### config.mk
export PLATFORM = ihp-sg13g2
export DESIGN_NAME = signal_tracker_recall_requester
export DESIGN_NICKNAME = d
export VERILOG_FILES = /design/src/rtl/signal_tracker_recall_requester.sv
export SDC_FILE = /design/constraint.sdc
export NUM_CORES = 1
export LEC_CHECK = 0
export BUFFER_PORTS_ARGS = -buffer_cell sg13g2_buf_4
export CELL_PAD_IN_SITES_DETAIL_PLACEMENT = 0
export CELL_PAD_IN_SITES_GLOBAL_PLACEMENT = 1
export CORE_AREA = 22 22 167 170
export DETAILED_ROUTE_END_ITERATION = 10
export DIE_AREA = 0 0 189 192
export GPL_TIMING_DRIVEN = 0
export HOLD_SLACK_MARGIN = 0.05
export PLACE_DENSITY = 0.8
export SETUP_SLACK_MARGIN = 0.5
export SLEW_MARGIN = 15
export SYNTH_ARGS = -nofsm -noshare
export SYNTH_HDL_FRONTEND = slang
export SYNTH_SLANG_ARGS = --single-unit
### constraint.sdc
create_clock -name clk -period 1.8 [get_ports clk]
set_clock_uncertainty 0.2 [all_clocks]
set_input_delay 0.18 -clock clk [delete_from_list [all_inputs] [get_ports clk]]
set_output_delay 0.18 -clock clk [all_outputs]
set_load 0.005 [all_outputs]
### src/rtl/signal_tracker_recall_requester.sv
// Requester side of the signal-tracker value-recall handshake: queues "k cycles ago" queries,
// compensates each for queueing delay, drives the tracker and returns one status-coded response.
module signal_tracker_recall_requester #(
  parameter int unsigned TRACKED_SIGNAL_WIDTH = 32,
  parameter int unsigned BUFFER_WIDTH         = 8,
  parameter int unsigned FIFO_DEPTH           = 4,
  parameter int unsigned TIMEOUT              = 16
) (
  input  logic                              clk,
  input  logic                              rst_n,
  input  logic                              req_valid,
  output logic                              req_ready,
  input  logic [$clog2(BUFFER_WIDTH):0]     req_cycles_back,
  output logic                              resp_valid,
  input  logic                              resp_ready,
  output logic [TRACKED_SIGNAL_WIDTH-1:0]   resp_value,
  output logic [1:0]                        resp_status,
  output logic                              recalculate_back_cycle,
  output logic [$clog2(BUFFER_WIDTH):0]     cycles_back_to_recall,
  input  logic                              data_valid,
  input  logic [TRACKED_SIGNAL_WIDTH-1:0]   signal_recall
);

  localparam int unsigned CbW    = $clog2(BUFFER_WIDTH) + 1;
  localparam int unsigned AgeMax = 2 * BUFFER_WIDTH;
  localparam int unsigned AgeW   = $clog2(AgeMax) + 1;
  localparam int unsigned EW     = AgeW + 1;
  localparam int unsigned PtrW   = $clog2(FIFO_DEPTH);
  localparam int unsigned CntW   = PtrW + 1;
  localparam int unsigned TmoW   = (TIMEOUT > 1) ? $clog2(TIMEOUT) : 1;

  localparam logic [1:0] StatusOk      = 2'b00;
  localparam logic [1:0] StatusTooOld  = 2'b01;
  localparam logic [1:0] StatusTimeout = 2'b10;
  localparam logic [1:0] StatusBadArg  = 2'b11;

  typedef enum logic [2:0] {StIdle, StFlush, StIssue, StWait, StAck, StResp} state_e;

  state_e                    state_q, state_d;
  logic [CbW-1:0]            k_q   [FIFO_DEPTH];
  logic [AgeW-1:0]           age_q [FIFO_DEPTH];
  logic [PtrW-1:0]           wr_ptr_q, rd_ptr_q;
  logic [CntW-1:0]           count_q;
  logic [TmoW-1:0]           tmo_q, tmo_d;
  logic [CbW-1:0]            cb_q, cb_d;
  logic [TRACKED_SIGNAL_WIDTH-1:0] value_q, value_d;
  logic [1:0]                status_q, status_d;
  logic                      recalc_q, recalc_d;
  logic                      resp_valid_q, resp_valid_d;

  logic                      full, empty, push, pop;
  logic [CbW-1:0]            head_k;
  logic [EW-1:0]             eff;

  assign full   = (count_q == CntW'(FIFO_DEPTH));
  assign empty  = (count_q == '0);
  assign push   = req_valid && req_ready;
  assign head_k = k_q[rd_ptr_q];
  // Offset seen by the tracker when it samples at the end of the ISSUE cycle.
  assign eff    = EW'(head_k) + EW'(age_q[rd_ptr_q]) + EW'(1);

  assign req_ready              = !full;
  assign resp_valid             = resp_valid_q;
  assign resp_value             = value_q;
  assign resp_status            = status_q;
  assign recalculate_back_cycle = recalc_q;
  assign cycles_back_to_recall  = cb_q;

  always_ff @(posedge clk or negedge rst_n) begin
    if (!rst_n) begin
      for (int unsigned i = 0; i < FIFO_DEPTH; i++) begin
        k_q[i]   <= '0;
        age_q[i] <= '0;
      end
      wr_ptr_q <= '0;
      rd_ptr_q <= '0;
      count_q  <= '0;
    end else begin
      for (int unsigned i = 0; i < FIFO_DEPTH; i++) begin
        if (age_q[i] != AgeW'(AgeMax)) age_q[i] <= age_q[i] + AgeW'(1);
      end
      if (push) begin
        k_q[wr_ptr_q]   <= req_cycles_back;
        age_q[wr_ptr_q] <= AgeW'(1);
        wr_ptr_q        <= wr_ptr_q + PtrW'(1);
      end
      if (pop) rd_ptr_q <= rd_ptr_q + PtrW'(1);
      if (push && !pop)      count_q <= count_q + CntW'(1);
      else if (!push && pop) count_q <= count_q - CntW'(1);
    end
  end

  always_comb begin
    state_d  = state_q;
    pop      = 1'b0;
    tmo_d    = tmo_q;
    cb_d     = cb_q;
    value_d  = value_q;
    status_d = status_q;
    unique case (state_q)
      StIdle: begin
        if (data_valid) begin
          state_d = StFlush;
        end else if (!empty) begin
          pop = 1'b1;
          if (head_k == '0) begin
            status_d = StatusBadArg;
            value_d  = '0;
            state_d  = StResp;
          end else if (eff > EW'(BUFFER_WIDTH - 1)) begin
            status_d = StatusTooOld;
            value_d  = '0;
            state_d  = StResp;
          end else begin
            cb_d    = eff[CbW-1:0];
            state_d = StIssue;
          end
        end
      end
      StFlush: state_d = StIdle;
      StIssue: begin
        tmo_d   = '0;
        state_d = StWait;
      end
      StWait: begin
        if (data_valid) begin
          value_d  = signal_recall;
          status_d = StatusOk;
          state_d  = StAck;
        end else if (tmo_q == TmoW'(TIMEOUT - 1)) begin
          value_d  = '0;
          status_d = StatusTimeout;
          state_d  = StResp;
        end else begin
          tmo_d = tmo_q + TmoW'(1);
        end
      end
      // Second pulse clears the tracker's data_valid; cycles_back stays put.
      StAck: state_d = StResp;
      StResp: begin
        if (resp_ready) state_d = StIdle;
      end
      default: state_d = StIdle;
    endcase
    recalc_d     = (state_d == StIssue) || (state_d == StFlush) || (state_d == StAck);
    resp_valid_d = (state_d == StResp);
  end

  always_ff @(posedge clk or negedge rst_n) begin
    if (!rst_n) begin
      state_q      <= StIdle;
      tmo_q        <= '0;
      cb_q         <= '0;
      value_q      <= '0;
      status_q     <= StatusOk;
      recalc_q     <= 1'b0;
      resp_valid_q <= 1'b0;
    end else begin
      state_q      <= state_d;
      tmo_q        <= tmo_d;
      cb_q         <= cb_d;
      value_q      <= value_d;
      status_q     <= status_d;
      recalc_q     <= recalc_d;
      resp_valid_q <= resp_valid_d;
    end
  end

endmodule
### ihp-sg13g2_excerpts/config.mk
# From ihp-sg13g2/config.mk (excerpt)
# The design's config.mk overrides what is set with ?=.
export DONT_USE_CELLS += \
sg13g2_lgcp_1 \
sg13g2_sighold \
sg13g2_slgcp_1 \
sg13g2_dfrbp_2
export MIN_ROUTING_LAYER    ?= Metal2
export MAX_ROUTING_LAYER    ?= Metal5
### ihp-sg13g2_excerpts/tech.lef
# From ihp-sg13g2/lef/sg13g2_tech.lef (excerpt)
LAYER Metal2
  TYPE ROUTING ;
  DIRECTION VERTICAL ;
  PITCH 0.48 ;
  WIDTH 0.20 ;
END Metal2
LAYER Metal3
  TYPE ROUTING ;
  DIRECTION HORIZONTAL ;
  PITCH 0.42 ;
  WIDTH 0.20 ;
END Metal3
LAYER Metal4
  TYPE ROUTING ;
  DIRECTION VERTICAL ;
  PITCH 0.48 ;
  WIDTH 0.20 ;
END Metal4
LAYER Metal5
  TYPE ROUTING ;
  DIRECTION HORIZONTAL ;
  PITCH 0.42 ;
  WIDTH 0.20 ;
END Metal5
# From ihp-sg13g2/lef/sg13g2_stdcell.lef (excerpt)
SITE CoreSite
  CLASS CORE ;
  SIZE 0.48 BY 3.78 ;
END CoreSite
### ihp-sg13g2_excerpts/setRC.tcl
# From ihp-sg13g2/setRC.tcl (excerpt)
# Resistance in kohm and capacitance in pF, per um of wire. Final timing uses extracted values instead.
set_layer_rc -layer Metal2 -resistance 2.53519E-03 -capacitance 1.69121E-04
set_layer_rc -layer Metal3 -resistance 1.54329E-03 -capacitance 1.82832E-04
set_layer_rc -layer Metal4 -resistance 6.31424E-04 -capacitance 1.66454E-04
set_layer_rc -layer Metal5 -resistance 6.84051E-04 -capacitance 8.57431E-05
set_wire_rc -signal -resistance 2.07259E-03 -capacitance 1.73072E-04
set_wire_rc -clock -resistance 2.48603E-03 -capacitance 1.44812E-04
### ihp-sg13g2_excerpts/cells.lib
/* Excerpt of the cell library that the flow read, with its values unchanged. Cells: for some kinds
   of gate, the type with the most total area after synthesis of the first run. Some cells of the
   worst setup path after layout of the first run are included. Delay tables are given for some arcs
   of that path, cut to the rows and columns near its slews and loads. Where several tables fit an
   arc's edges, the slowest sets its delay; tables that set no delay on this path are left out.
   Everything else is left out. */
/* ihp-sg13g2/lib/sg13g2_stdcell_typ_1p20V_25C.lib */
library (sg13g2_stdcell_typ_1p20V_25C) {
  delay_model : table_lookup;
  capacitive_load_unit (1,pf);
  leakage_power_unit : "1pW";
  time_unit : "1ns";
  voltage_unit : "1V";
  input_threshold_pct_fall : 50;
  input_threshold_pct_rise : 50;
  nom_temperature : 25;
  nom_voltage : 1.2;
  output_threshold_pct_fall : 50;
  output_threshold_pct_rise : 50;
  slew_lower_threshold_pct_fall : 20;
  slew_lower_threshold_pct_rise : 20;
  slew_upper_threshold_pct_fall : 80;
  slew_upper_threshold_pct_rise : 80;
  operating_conditions (sg13g2_stdcell_typ_1p20V_25C) {
    process : 1;
    temperature : 25;
    voltage : 1.2;
  }
  lu_table_template (TIMING_DELAY_7x7ds1) {
    variable_1 : input_net_transition;
    variable_2 : total_output_net_capacitance;
  }
  cell (sg13g2_a22oi_1) {
    area : 10.8486;
    cell_leakage_power : 138.865;
    pin (Y) {
      direction : "output";
      function : "!((A1*A2)+(B1*B2))";
      timing () {
        related_pin : "B1";
        timing_sense : negative_unate;
        timing_type : combinational;
        when : "(A1 * !A2)";
        cell_rise (TIMING_DELAY_7x7ds1) {
          index_1 ("0.0186, 0.0966, 0.174");
          index_2 ("0.001, 0.0234, 0.039");
          values ( \
            "0.0570122, 0.189285, 0.279486", \
            "0.0875936, 0.225227, 0.315707", \
            "0.108453, 0.259634, 0.350844" \
          );
        }
      }
    }
    pin (A1) {
      direction : "input";
      capacitance : 0.00310361;
    }
    pin (A2) {
      direction : "input";
      capacitance : 0.00309569;
    }
    pin (B1) {
      direction : "input";
      capacitance : 0.00303787;
    }
    pin (B2) {
      direction : "input";
      capacitance : 0.00301539;
    }
  }
  cell (sg13g2_and2_1) {
    area : 9.072;
    cell_leakage_power : 137.61;
    pin (X) {
      direction : "output";
      function : "(A*B)";
    }
    pin (A) {
      direction : "input";
      capacitance : 0.00254256;
    }
    pin (B) {
      direction : "input";
      capacitance : 0.00253612;
    }
  }
  cell (sg13g2_buf_1) {
    area : 7.2576;
    pin (X) {
      direction : "output";
      function : "A";
      timing () {
        related_pin : "A";
        timing_sense : positive_unate;
        timing_type : combinational;
        cell_fall (TIMING_DELAY_7x7ds1) {
          index_1 ("0.0186, 0.0966, 0.174");
          index_2 ("0.001, 0.0234");
          values ( \
            "0.0526983, 0.107891", \
            "0.0854813, 0.142136", \
            "0.105421, 0.163464" \
          );
        }
      }
    }
    pin (A) {
      direction : "input";
      capacitance : 0.00226339;
    }
  }
  cell (sg13g2_dfrbpq_1) {
    area : 48.9888;
    cell_leakage_power : 510.516;
    pin (Q) {
      direction : "output";
      function : "IQ";
    }
    pin (CLK) {
      direction : "input";
      capacitance : 0.00276968;
    }
    pin (D) {
      direction : "input";
      capacitance : 0.00141962;
    }
    pin (RESET_B) {
      direction : "input";
      capacitance : 0.00508666;
    }
    ff (IQ,IQN) {
      clear : "RESET_B'";
      clocked_on : "CLK";
      next_state : "D";
    }
  }
  cell (sg13g2_dfrbpq_2) {
    area : 50.8032;
    pin (Q) {
      direction : "output";
      function : "IQ";
      timing () {
        related_pin : "CLK";
        timing_sense : non_unate;
        timing_type : rising_edge;
        cell_rise (TIMING_DELAY_7x7ds1) {
          index_1 ("0.0186, 0.0966, 0.174");
          index_2 ("0.001, 0.0468");
          values ( \
            "0.167479, 0.239245", \
            "0.205028, 0.276785", \
            "0.230715, 0.302456" \
          );
        }
      }
    }
    pin (CLK) {
      direction : "input";
      capacitance : 0.00277906;
    }
    pin (D) {
      direction : "input";
      capacitance : 0.00142328;
    }
    pin (RESET_B) {
      direction : "input";
      capacitance : 0.00513072;
    }
    ff (IQ,IQN) {
      clear : "RESET_B'";
      clocked_on : "CLK";
      next_state : "D";
    }
  }
  cell (sg13g2_mux2_1) {
    area : 18.144;
    cell_leakage_power : 246.339;
    pin (X) {
      direction : "output";
      function : "(!S*A0)+(S*A1)";
    }
    pin (A0) {
      direction : "input";
      capacitance : 0.00278055;
    }
    pin (A1) {
      direction : "input";
      capacitance : 0.00288461;
    }
    pin (S) {
      direction : "input";
      capacitance : 0.00505031;
    }
  }
  cell (sg13g2_mux4_1) {
    area : 38.1024;
    pin (X) {
      direction : "output";
      function : "(A0*(!S0*!S1))+(A1*(S0*!S1))+(A2*(!S0*S1))+(A3*(S0*S1))";
      timing () {
        related_pin : "S0";
        timing_sense : negative_unate;
        timing_type : combinational;
        when : "(A2 * !A3 * S1)";
        cell_fall (TIMING_DELAY_7x7ds1) {
          index_1 ("0.0186, 0.0966");
          index_2 ("0.001, 0.0234, 0.039");
          values ( \
            "0.194835, 0.275779, 0.316005", \
            "0.234428, 0.315231, 0.355565" \
          );
        }
      }
    }
    pin (A0) {
      direction : "input";
      capacitance : 0.0027824;
    }
    pin (A1) {
      direction : "input";
      capacitance : 0.00275974;
    }
    pin (A2) {
      direction : "input";
      capacitance : 0.00278105;
    }
    pin (A3) {
      direction : "input";
      capacitance : 0.00284281;
    }
    pin (S0) {
      direction : "input";
      capacitance : 0.00824878;
    }
    pin (S1) {
      direction : "input";
      capacitance : 0.00501805;
    }
  }
  cell (sg13g2_o21ai_1) {
    area : 9.072;
    cell_leakage_power : 126.64;
    pin (Y) {
      direction : "output";
      function : "!((A1+A2)*B1)";
    }
    pin (A1) {
      direction : "input";
      capacitance : 0.00337155;
    }
    pin (A2) {
      direction : "input";
      capacitance : 0.0033406;
    }
    pin (B1) {
      direction : "input";
      capacitance : 0.00320963;
    }
  }
}
# Use of the excerpt's cells after synthesis of the first run
# synth_cell_usage
cell,count,area_um2
dfrbpq_1,90,4409.0
a22oi_1,38,412.2
o21ai_1,40,362.9
and2_1,39,353.8
mux2_1,19,344.7
mux4_1,8,304.8
buf_1,28,203.2
other types (24),185,1834.4
all cells,447,8225.1

# Worst setup path after layout of the first run, arc by arc
# Extracted parasitics: loads include the wires, and delays are computed at the effective capacitance, not at the whole load.
# layout_path_start
path_kind,register to register
launch_clk_at_ns,0.2927
# layout_arcs
cell,pins,edges,wire_delay_in_ns,input_transition_ns,fanout,load_cap_pF,arc_delay_ns
dfrbpq_2,CLK -> Q,rise -> rise,0.0000,0.0282,1,0.0189,0.2001
buf_16,A -> X,rise -> rise,0.0001,0.0508,2,0.0229,0.0759
buf_16,A -> X,rise -> rise,0.0003,0.0211,5,0.0533,0.0672
mux4_1,S0 -> X,rise -> fall,0.0015,0.0266,3,0.0177,0.2589
xnor2_1,B -> Y,fall -> fall,0.0004,0.0853,2,0.0067,0.1230
buf_1,A -> X,fall -> fall,0.0001,0.0611,1,0.0050,0.0806
buf_1,A -> X,fall -> fall,0.0001,0.0264,1,0.0040,0.0633
buf_1,A -> X,fall -> fall,0.0000,0.0225,1,0.0052,0.0648
buf_1,A -> X,fall -> fall,0.0001,0.0258,1,0.0034,0.0616
buf_1,A -> X,fall -> fall,0.0000,0.0209,1,0.0034,0.0595
buf_1,A -> X,fall -> fall,0.0000,0.0207,1,0.0055,0.0646
buf_2,A -> X,fall -> fall,0.0001,0.0264,1,0.0070,0.0727
buf_2,A -> X,fall -> fall,0.0001,0.0241,1,0.0078,0.0727
buf_1,A -> X,fall -> fall,0.0001,0.0250,1,0.0060,0.0677
buf_1,A -> X,fall -> fall,0.0001,0.0280,1,0.0040,0.0642
buf_1,A -> X,fall -> fall,0.0000,0.0228,1,0.0047,0.0635
a22oi_1,B1 -> Y,fall -> rise,0.0000,0.0243,1,0.0030,0.0712
# layout_capture
t_arrival_ns,1.8273
t_required_ns,1.7672
slack_ns,-0.0601

==> impl_metrics.csv, run 1 <==
group,metric,value,unit
timing,post-route-period-util,103,%
placement,place_inst,567,
global_routing,grt_remaining_overflow,0,
clock_tree,clk_pin_slew,0.03,ns
global_routing,antenna_found_initial,0,
synth,syn-mean-instance-area,18.4,µm²
worst_setup_path,cp-start-kind,"register",
worst_setup_path,critPathMaxFanout,5,
cells_and_area,regArea,0.00442,mm²
floorplanning,core,0.0208,mm²
timing,finalCriticalPeriod,1.86,ns
cells_and_area,final_common_cell,"buf_1",
routing,detailroute.via_count,4155,
cells_and_area,layout_common_cells,"92 x buf_1, 86 x dfrbpq_1, 82 x buf_4",
clock_tree,clk_path_buf_depth,2,
placement,place_hpwl,13300,µm
min_path,min_path_type,"in -> reg",
global_routing,grt_pass1_vias,4263,
cells_and_area,layout-drive-gt1-share,25.4,%
floorplanning,die_y,192,µm
placement,io_buffers,80,
global_routing,grt_use_metal3,10.4,%
worst_setup_path,required,1.77,ns
synth,ys_ff_latch,90,
timing,slew_headroom,90.2,%
routing,vias_per_cell,5.99,
clock_tree,clk_latency,0.29,ns
routing,firstDrtPassIters,5,
clock_tree,cts_max_level,4,
pwr,vdd_drop_max,13.7,mV
placement,place_congestion,0.543,
pwr,power.total,11.8,mW
global_routing,grt_max_degree,17,
floorplanning,rows,38,
outcome,run_status,"finished, violations left",
floorplanning,tap_cells,0,
global_routing,use_metal4,0.601,%
timing,setup_viol,10,
cells_and_area,diodes,0,
timing,rsz0062_at_grt,"true",
routing,post_drt_wl_per_cell,28.1,µm
pwr,p_leak,658,nW
pwr,p_per_area,959,mW/mm²
worst_setup_path,critical_path_class,"reg -> reg",
timing,hold_viol,0,
floorplanning,die-area,0.0363,mm²
placement,dpl_worst_slack,-0.543,ns
global_routing,grt_usage,7.29,%
routing,final_antenna_net_count,0,
synth,yosysSeqAreaShare,53.6,%
synth,syn_nets,488,
timing,worst_pin_slew,0.247,ns
outcome,violations,"fanout limit, setup timing",
floorplanning,start_util,39.6,%
timing,layout_setup_ws,-0.0601,ns
clock_tree,cts_sinks,90,
timing,drv_slew,0,
synth,synth_cells,447,
cells_and_area,area_delta_synth_final,49.1,%
cells_and_area,final_cell_area,0.0123,mm²
routing,wirelength,19500,µm
global_routing,top_usage_layer,"Metal2",
global_routing,grt_use_metal2,19.4,%
cells_and_area,fillers,1017,
worst_setup_path,end_kind,"register",
floorplanning,fp.dieW,189,µm
clock_tree,cts_tree,"done",
synth,syn_area,0.00823,mm²
clock_tree,cts-root-buf,"buf_8",
synth,ys.warnings.count,1,
cells_and_area,instances_no_fill,694,
timing,max_freq,0.538,GHz
synth,synth.distinct_cells,31,
timing,drv_fanout,1,
global_routing,grt_pass1_wl,29800,µm
cells_and_area,final_nets,722,
placement,placed_area,0.00969,mm²
clock_tree,cts_made_buffers,17,
cells_and_area,multi_input_area,0.00343,mm²
job,drv_cap,0,
routing,drc,0,
worst_setup_path,worstPathArrival,1.83,ns
floorplanning,io_pins,82,
routing,drt_iter0_markers,238,
## final timing paths
path,start,to,slack [ns],cells past startpoint
max reg2reg,rd_ptr_q[0]$_DFFE_PN0P_,cycles_back_to_recall[2]$_DFFE_PN0P_,-0.06,16
min,resp_ready,state_q[0]$_DFF_PN0_,0.08,5
min reg2reg,cycles_back_to_recall[3]$_DFFE_PN0P_,cycles_back_to_recall[3]$_DFFE_PN0P_,0.09,1
min in group asynchronous,rst_n,wr_ptr_q[1]$_DFFE_PN0P_,0.20,3
max in group asynchronous,rst_n,count_q[0]$_DFFE_PN0P_,0.74,5
max,rd_ptr_q[0]$_DFFE_PN0P_,cycles_back_to_recall[2]$_DFFE_PN0P_,-0.06,16
## cell families after synthesis
kind of cell / synth area share, %
mux: 7.90
buf+inv: 5.74
simple gates: 17.8
xor+xnor: 4.76
compound gates: 10.2
flops: 53.6
## layer usage
layer / wire (µm) / share of wire (%)
Metal2: 10700 / 55
Metal3: 7960 / 41
Metal4: 851 / 4.4
Metal5: 13 / 0.067
## power by group
group	switching, mW	total [mW]	internal, mW
clock	0.644	2.04	1.39
sequential	0.404	4.46	4.06
combinational	2.12	5.27	3.15
total	3.17	11.8	8.60
## registers in the layout, summed over array words and instances, names as in the netlist
register / flops
resp_value: 32
wr_ptr_q: 2
tmo_q: 4
age_q: 20
state_q: 3
count_q: 3
resp_valid: 1
recalculate_back_cycle: 1
rd_ptr_q: 2
k_q: 16
cycles_back_to_recall: 4
resp_status: 2
## cell type report
| cell class | count | share of cell area [%] |
|---|---|---|
| Clock inverter | 6 | 0.266 |
| Multi-Input combinational cell | 305 | 28.0 |
| Inverter | 11 | 0.488 |
| Timing Repair Buffer | 215 | 24.3 |
| Clock buffer | 26 | 6.64 |
| Sequential cell | 90 | 36.0 |
| Buffer | 41 | 4.30 |
## Yosys cell counts
master,n,area [µm²]
nor4_1,5,54.4
a21oi_1,3,27.2
buf_16,1,45.4
o21ai_1,40,363
nand2_1,46,334
and2_1,39,354
nor3_1,4,36.3
and3_1,2,25.4
a22oi_1,38,412
buf_4,2,29.0
nor4_2,2,43.5
nand2_2,1,10.9
a21o_1,3,38.1
nand2b_1,4,36.3
mux2_1,19,345
inv_1,11,59.9
buf_2,7,63.5
nor2b_1,3,27.2
nand3_1,8,72.6
xnor2_1,17,247
dfrbpq_1,90,4410
nand4_1,8,87.1
or2_1,12,109
buf_1,28,203
xor2_1,10,145
mux4_1,8,305
nand3b_1,2,25.4
and4_1,1,14.5
buf_8,3,70.8
or4_1,2,29.0
nor2_1,28,203
## critical path: stages, from the launching register on
cell	delay, ns
dfrbpq_2	0.20
buf_16	0.08
buf_16	0.07
mux4_1	0.26
xnor2_1	0.12
buf_1	0.08
buf_1	0.06
buf_1	0.06
buf_1	0.06
buf_1	0.06
buf_1	0.06
buf_2	0.07
buf_2	0.07
buf_1	0.07
buf_1	0.06
buf_1	0.06
a22oi_1	0.07
## through the flow
step           hold WS (ns)  utilization (%)  setup TNS (ns)
2_1_floorplan        0.0680                -               0
3_3_place_gp         0.0724             45.3               0
3_5_place_dp         0.0793             46.7          -16.61
4_1_cts              0.0517             57.2               0
5_1_grt              0.0895             59.1           -2.27
6_report             0.0847             59.1          -0.110
## what timing repair did
| item | 4_1_cts | 5_1_grt |
|---|---|---|
| hold buffers | 38 | 0 |
| setup endpoints to repair | 83 | 78 |
| setup buffers | 39 | 18 |
| pin swaps | 14 | 8 |
| endpoints found under the hold margin | 51 | 0 |
| resized for setup | 63 | 30 |
(Power assumes the default switching activity.)
==> run 2: changes to the inputs <==
--- a/config.mk
+++ b/config.mk
@@ -6,14 +6,14 @@
 export NUM_CORES = 1
 export LEC_CHECK = 0
 export BUFFER_PORTS_ARGS = -buffer_cell sg13g2_buf_4
-export CELL_PAD_IN_SITES_DETAIL_PLACEMENT = 0
-export CELL_PAD_IN_SITES_GLOBAL_PLACEMENT = 1
-export CORE_AREA = 22 22 167 170
+export CELL_PAD_IN_SITES_DETAIL_PLACEMENT = 1
+export CELL_PAD_IN_SITES_GLOBAL_PLACEMENT = 2
+export CORE_AREA = 22 22 171 174
 export DETAILED_ROUTE_END_ITERATION = 10
-export DIE_AREA = 0 0 189 192
+export DIE_AREA = 0 0 193 196
 export GPL_TIMING_DRIVEN = 0
 export HOLD_SLACK_MARGIN = 0.05
-export PLACE_DENSITY = 0.8
+export PLACE_DENSITY = 0.87
 export SETUP_SLACK_MARGIN = 0.5
 export SLEW_MARGIN = 15
 export SYNTH_ARGS = -nofsm -noshare
==> run 2 against run 1 <==
The flow still finishes with violations (fanout limit, setup timing). Worst setup slack worse by 0.14 ns. Critical path depth decreased by 3. Fmax is 7.2% lower. Register-to-register slack got worse by 0.14 ns. Global-route usage is 0.43 points higher. Critical path type unchanged. Critical endpoint is now resp_value[27]$_DFFE_PN0P_. Largest cell class unchanged.
==> impl_metrics.csv, run 2 (synthesis gave the netlist of run 1 again) <==
group,metric,value,unit
min_path,min_from,"cycles_back_to_recall[3]$_DFFE_PN0P_",
timing,layout_setup_ws,-0.204,ns
placement,placed_area,0.00968,mm²
routing,drt_iter0_markers,257,
worst_setup_path,cp-start-kind,"register",
global_routing,grt_remaining_overflow,0,
timing,hold_viol,0,
worst_setup_path,r2r_start,"rd_ptr_q[0]$_DFFE_PN0P_",
pwr,pwr-share-comb,47.8,%
min_path,min_path_type,"reg -> reg",
cells_and_area,diodes,0,
timing,post-route-period-util,111,%
min_path,min_to,"cycles_back_to_recall[3]$_DFFE_PN0P_",
floorplanning,core,0.0225,mm²
routing,drc,0,
outcome,violations,"fanout limit, setup timing",
pwr,vdd_drop_max,11.7,mV
placement,place_hpwl,14500,µm
timing,setup_viol,43,
timing,worst_pin_slew,0.271,ns
timing,finalCriticalPeriod,2.00,ns
min_path,min_path_cells,1,
floorplanning,io_pins,82,
worst_setup_path,rr_worst_depth,13,
worst_setup_path,required,1.76,ns
floorplanning,rows,40,
clock_tree,cts_tree,"done",
floorplanning,fp.dieW,193,µm
routing,wirelength,24600,µm
timing,slew_headroom,89.2,%
routing,post_drt_wl_per_cell,34.3,µm
worst_setup_path,regToRegEndpoint,"resp_value[27]$_DFFE_PN0P_",
timing,holdWs,0.0942,ns
worst_setup_path,rrSetupSlack,-0.20,ns
pwr,clock_power_share,16.5,%
job,drv_cap,0,
clock_tree,cts_sinks,90,
pwr,swShare,29.1,%
global_routing,grt_max_degree,17,
global_routing,grt_pass1_vias,4457,
cells_and_area,area_delta_synth_final,53.7,%
clock_tree,cts-root-buf,"buf_8",
clock_tree,cts_made_buffers,17,
pwr,switching_power,3.66,mW
cells_and_area,final_common_cell,"buf_1",
routing,firstDrtPassIters,4,
routing,vias_per_cell,6.40,
global_routing,antenna_found_initial,0,
worst_setup_path,end_kind,"register",
timing,max_freq,0.499,GHz
worst_setup_path,critPathMaxFanout,8,
floorplanning,die_y,196,µm
pwr,p_per_area,996,mW/mm²
cells_and_area,layout-drive-gt1-share,27.2,%
clock_tree,cts_max_level,4,
global_routing,grt_usage,7.72,%
worst_setup_path,worstPathArrival,1.97,ns
routing,detailroute.via_count,4582,
placement,place_congestion,0.522,
floorplanning,tap_cells,0,
global_routing,grt_pass1_wl,32900,µm
pwr,p_int,8.93,mW
clock_tree,clk_latency,0.30,ns
clock_tree,clk_pin_slew,0.03,ns
floorplanning,start_util,36.6,%
pwr,power.total,12.6,mW
worst_setup_path,critical_path_class,"reg -> reg",
cells_and_area,final_cell_area,0.0126,mm²
outcome,run_status,"finished, violations left",
timing,drv_fanout,1,
placement,io_buffers,80,
floorplanning,die-area,0.0378,mm²
pwr,p_leak,670,nW
pwr,pwr-share-seq,35.7,%
timing,drv_slew,0,
routing,final_antenna_net_count,0,
timing,setup_tns,-5.86,ns
timing,rsz0062_at_grt,"true",
cells_and_area,largest_reg_flops,32,
cells_and_area,layout_common_cells,"106 x buf_1, 88 x dfrbpq_1, 81 x buf_4",
cells_and_area,final_nets,744,
clock_tree,clk_path_buf_depth,2,
-- run 2: cell count changes in the layout (fill, tap and decap cells not counted) --
cell,change
buf_1,+14
buf_16,+5
buf_2,+5
buf_4,-1
buf_8,-1
dfrbpq_1,+2
dfrbpq_2,-2
dlygate4sd2_1,+1
dlygate4sd3_1,-1
nor2_1,-13
nor2_2,+13
-- run 2: how the worst max path moves through the flow --
stage | from | end | slack, ns | cells past startpoint
6_report | rd_ptr_q[0]$_DFFE_PN0P_ | resp_value[27]$_DFFE_PN0P_ | -0.20 | 13
5_1_grt | rd_ptr_q[0]$_DFFE_PN0P_ | resp_value[27]$_DFFE_PN0P_ | -0.28 | 13
4_1_cts | rd_ptr_q[0]$_DFFE_PN0P_ | cycles_back_to_recall[2]$_DFFE_PN0P_ | -0.004 | 16
2_1_floorplan | rd_ptr_q[0]$_DFFE_PN0P_ | cycles_back_to_recall[0]$_DFFE_PN0P_ | 0.26 | 8
3_3_place_gp | rd_ptr_q[0]$_DFFE_PN0P_ | resp_value[7]$_DFFE_PN0P_ | 0.09 | 7
3_5_place_dp | rd_ptr_q[0]$_DFFE_PN0P_ | resp_value[7]$_DFFE_PN0P_ | -0.56 | 9
-- run 2: layout make-up --
type | instances | area, µm²
Timing Repair Buffer | 237 | 3250
Buffer | 41 | 597
Inverter | 11 | 59.9
Clock inverter | 6 | 32.7
Fill cell | 1392 | 9860
Sequential cell | 90 | 4410
Clock buffer | 26 | 815
Multi-Input combinational cell | 305 | 3480
-- run 2: metal layers --
metal	track usage [%]	routed length [µm]	vias up
Metal1	-	-	2156
Metal2	20.9	14300	2273
Metal3	10.9	9220	153
Metal4	0.188	1020	0
Metal5	0	0	-
-- run 2: what timing repair did --
item                       in CTS  in global routing
pin swaps                      15                 16
resized for setup              82                 43
setup buffers                  55                 25
hold buffers                   38                  0
setup endpoints to repair      85                 75
hold endpoints to repair       51                  0
-- run 2: worst max-delay path, cell delays in order, from the launching register on --
cell,delay (ns)
dfrbpq_2,0.20
buf_16,0.08
buf_16,0.07
buf_1,0.12
buf_8,0.11
mux4_1,0.28
nor3_2,0.13
or4_1,0.14
buf_2,0.10
nand2_2,0.06
buf_8,0.11
buf_16,0.08
buf_16,0.07
o21ai_1,0.10
-- run 2: metrics by stage --
step                      util [%]  setup slack (ns)  instances
final                         56.2            -0.204        716
after detailed placement      43.0            -0.561        566
after floorplan                  -             0.264        447
after global routing          56.2            -0.278        716
after global placement        41.8            0.0894        527
after CTS                     54.2          -0.00422        691
-- run 2: power groups by stage --
stage / clock (mW) / sequential (mW) / combinational [mW]
global placement: 0 / 4.43 / 3.41
finish: 2.08 / 4.49 / 6.02
CTS: 2.08 / 4.47 / 5.27
floorplan: 0 / 4.35 / 2.43
global route: 2.17 / 4.57 / 6.40
detailed placement: 0 / 4.47 / 3.66
==> run 3: changes to the inputs <==
--- a/config.mk
+++ b/config.mk
@@ -7,13 +7,13 @@
 export LEC_CHECK = 0
 export BUFFER_PORTS_ARGS = -buffer_cell sg13g2_buf_4
 export CELL_PAD_IN_SITES_DETAIL_PLACEMENT = 1
-export CELL_PAD_IN_SITES_GLOBAL_PLACEMENT = 2
-export CORE_AREA = 22 22 171 174
+export CELL_PAD_IN_SITES_GLOBAL_PLACEMENT = 1
+export CORE_AREA = 22 22 160 163
 export DETAILED_ROUTE_END_ITERATION = 10
-export DIE_AREA = 0 0 193 196
+export DIE_AREA = 0 0 182 185
 export GPL_TIMING_DRIVEN = 0
 export HOLD_SLACK_MARGIN = 0.05
-export PLACE_DENSITY = 0.87
+export PLACE_DENSITY = 0.86
 export SETUP_SLACK_MARGIN = 0.5
 export SLEW_MARGIN = 15
 export SYNTH_ARGS = -nofsm -noshare
==> run 3 against run 2 <==
The flow still finishes with violations (fanout limit, setup timing). Clock power is 3% higher. Non-clock buffer count is 1 lower. Critical endpoint is now resp_value[19]$_DFFE_PN0P_. Sequential power is 2% higher. Register-to-register slack worse by 0.08 ns. Combinational power is 12% higher. Largest cell class unchanged.
==> impl_metrics.csv, run 3 (synthesis gave the netlist of run 1 again) <==
group,metric,value,unit
outcome,run_status,"finished, violations left",
outcome,violations,"fanout limit, setup timing",
worst_setup_path,worstPathCellList,"buf_16, buf_16, mux4_1, buf_1, buf_2, nor4_2, nor4_2, nand2_2, buf_8, buf_16, buf_16, o21ai_1",
floorplanning,die-area,0.0337,mm²
cells_and_area,diodes,0,
timing,max_freq,0.479,GHz
placement,place_hpwl,14500,µm
clock_tree,cts_sinks,90,
worst_setup_path,path_delay_family,"buffers and inverters",
floorplanning,tap_cells,0,
routing,final_antenna_net_count,0,
clock_tree,clk_pin_slew,0.03,ns
global_routing,grt_usage,11.0,%
pwr,p_leak,463,nW
worst_setup_path,critical_path_class,"reg -> reg",
timing,rsz0062_at_grt,"true",
worst_setup_path,crit_slowest_cell,"mux4_1",
routing,wl_metal2,17900,µm
floorplanning,rows,37,
worst_setup_path,rr_worst_depth,12,
timing,hold_viol,0,
clock_tree,cts_tree,"done",
worst_setup_path,rrSetupSlack,-0.29,ns
routing,firstDrtPassIters,4,
worst_setup_path,cp-start-kind,"register",
clock_tree,cts_max_level,4,
worst_setup_path,max_stage_delay,0.28,ns
global_routing,grt_remaining_overflow,0,
worst_setup_path,required,1.73,ns
clock_tree,cts-root-buf,"buf_8",
floorplanning,start_util,42.7,%
routing,drt_iter0_markers,521,
timing,drv_fanout,1,
timing,setup_viol,42,
min_path,min_path_type,"reg -> reg",
clock_tree,clk_latency,0.31,ns
min_path,min_path_cells,1,
cells_and_area,layout_common_cells,"102 x buf_1, 87 x dfrbpq_1, 85 x buf_4",
timing,slew_headroom,88.0,%
cells_and_area,final_common_cell,"buf_1",
routing,wirelength,32000,µm
worst_setup_path,worstPathArrival,2.02,ns
timing,post-route-period-util,116,%
placement,io_buffers,80,
min_path,min_from,"k_q[0]$_DFFE_PN0P_",
worst_setup_path,r2r_start,"rd_ptr_q[0]$_DFFE_PN0P_",
routing,post_drt_wl_per_cell,44.7,µm
timing,worst_pin_slew,0.300,ns
routing,wl_metal3,11600,µm
placement,place_congestion,0.559,
worst_setup_path,critPathMaxFanout,8,
floorplanning,die_y,185,µm
global_routing,grt_max_degree,17,
pwr,vdd_drop_max,22.0,mV
worst_setup_path,regToRegEndpoint,"resp_value[19]$_DFFE_PN0P_",
floorplanning,core,0.0193,mm²
cells_and_area,layout-drive-gt1-share,26.7,%
pwr,power.total,13.5,mW
worst_setup_path,end_kind,"register",
worst_setup_path,critPathBufInv,7,
routing,vias_per_cell,7.17,
timing,finalCriticalPeriod,2.09,ns
cells_and_area,largest_reg_flops,32,
job,drv_cap,0,
clock_tree,clk_path_buf_depth,2,
global_routing,antenna_found_initial,0,
floorplanning,fp.dieW,182,µm
routing,detailroute.via_count,5130,
placement,placed_area,0.00969,mm²
floorplanning,io_pins,82,
timing,layout_setup_ws,-0.288,ns
routing,metal4_length,2480,µm
cells_and_area,final_nets,743,
timing,drv_slew,0,
pwr,p_per_area,1060,mW/mm²
cells_and_area,area_delta_synth_final,54.9,%
worst_setup_path,cpMostUsedCell,"buf_16",
global_routing,grt_pass1_wl,40200,µm
routing,drc,0,
global_routing,grt_pass1_vias,4805,
clock_tree,cts_made_buffers,17,
min_path,min_to,"k_q[0]$_DFFE_PN0P_",
cells_and_area,final_cell_area,0.0127,mm²
## run 3: changes by cell type in the layout (fill, tap and decap cells not counted), sizes merged
cell,previous run,this run
buf,266,265
## run 3: report_power, final
| part | internal [mW] | switching, mW |
|---|---|---|
| Sequential | 4.05 | 0.545 |
| Combinational | 3.74 | 2.99 |
| Clock | 1.40 | 0.749 |
## run 3: metal layers
layer	up-vias	share of wire, %	global-route usage [%]
Metal2	2675	56	31.6
Metal4	4	7.8	1.12
Metal5	-	0.038	0
Metal3	310	36	13.8
Metal1	2141	-	-
## run 3: how the worst max path moves through the flow
stage               depth (start not counted)                    start  slack (ns)                                   end
floorplan                                   8  rd_ptr_q[0]$_DFFE_PN0P_        0.26  cycles_back_to_recall[0]$_DFFE_PN0P_
global placement                            7  rd_ptr_q[0]$_DFFE_PN0P_         0.1            resp_value[10]$_DFFE_PN0P_
detailed placement                          9  rd_ptr_q[0]$_DFFE_PN0P_       -0.56            resp_value[15]$_DFFE_PN0P_
CTS                                        16  rd_ptr_q[0]$_DFFE_PN0P_       0.008  cycles_back_to_recall[2]$_DFFE_PN0P_
global route                               12  rd_ptr_q[0]$_DFFE_PN0P_       -0.37             resp_value[7]$_DFFE_PN0P_
finish                                     12  rd_ptr_q[0]$_DFFE_PN0P_       -0.29            resp_value[19]$_DFFE_PN0P_
## run 3: cell type report
class                           instances  area (µm²)
Multi-Input combinational cell        305        3450
Sequential cell                        90        4410
Inverter                               11        61.7
Fill cell                            1124        6520
Timing Repair Buffer                  236        3370
Buffer                                 41         601
Clock buffer                           26         815
Clock inverter                          6        32.7
## run 3: through the flow
stage / utilization, % / cells / TNS, ns / hold slack (ns) / setup WS [ns]
after floorplan: - / 447 / 0 / 0.0680 / 0.264
after global placement: 48.8 / 527 / 0 / 0.0723 / 0.0993
after detailed placement: 50.3 / 567 / -18.06 / 0.0733 / -0.563
after CTS: 62.1 / 679 / 0 / 0.0441 / 0.00759
after global routing: 66.1 / 715 / -10.90 / 0.134 / -0.367
final: 66.1 / 715 / -6.68 / 0.122 / -0.288
## run 3: timing repair
item | in CTS | in global routing
pin swaps | 15 | 21
hold endpoints to repair | 51 | 0
setup endpoints to repair | 83 | 88
resized for setup | 67 | 61
setup buffers | 42 | 36
hold buffers | 38 | 0
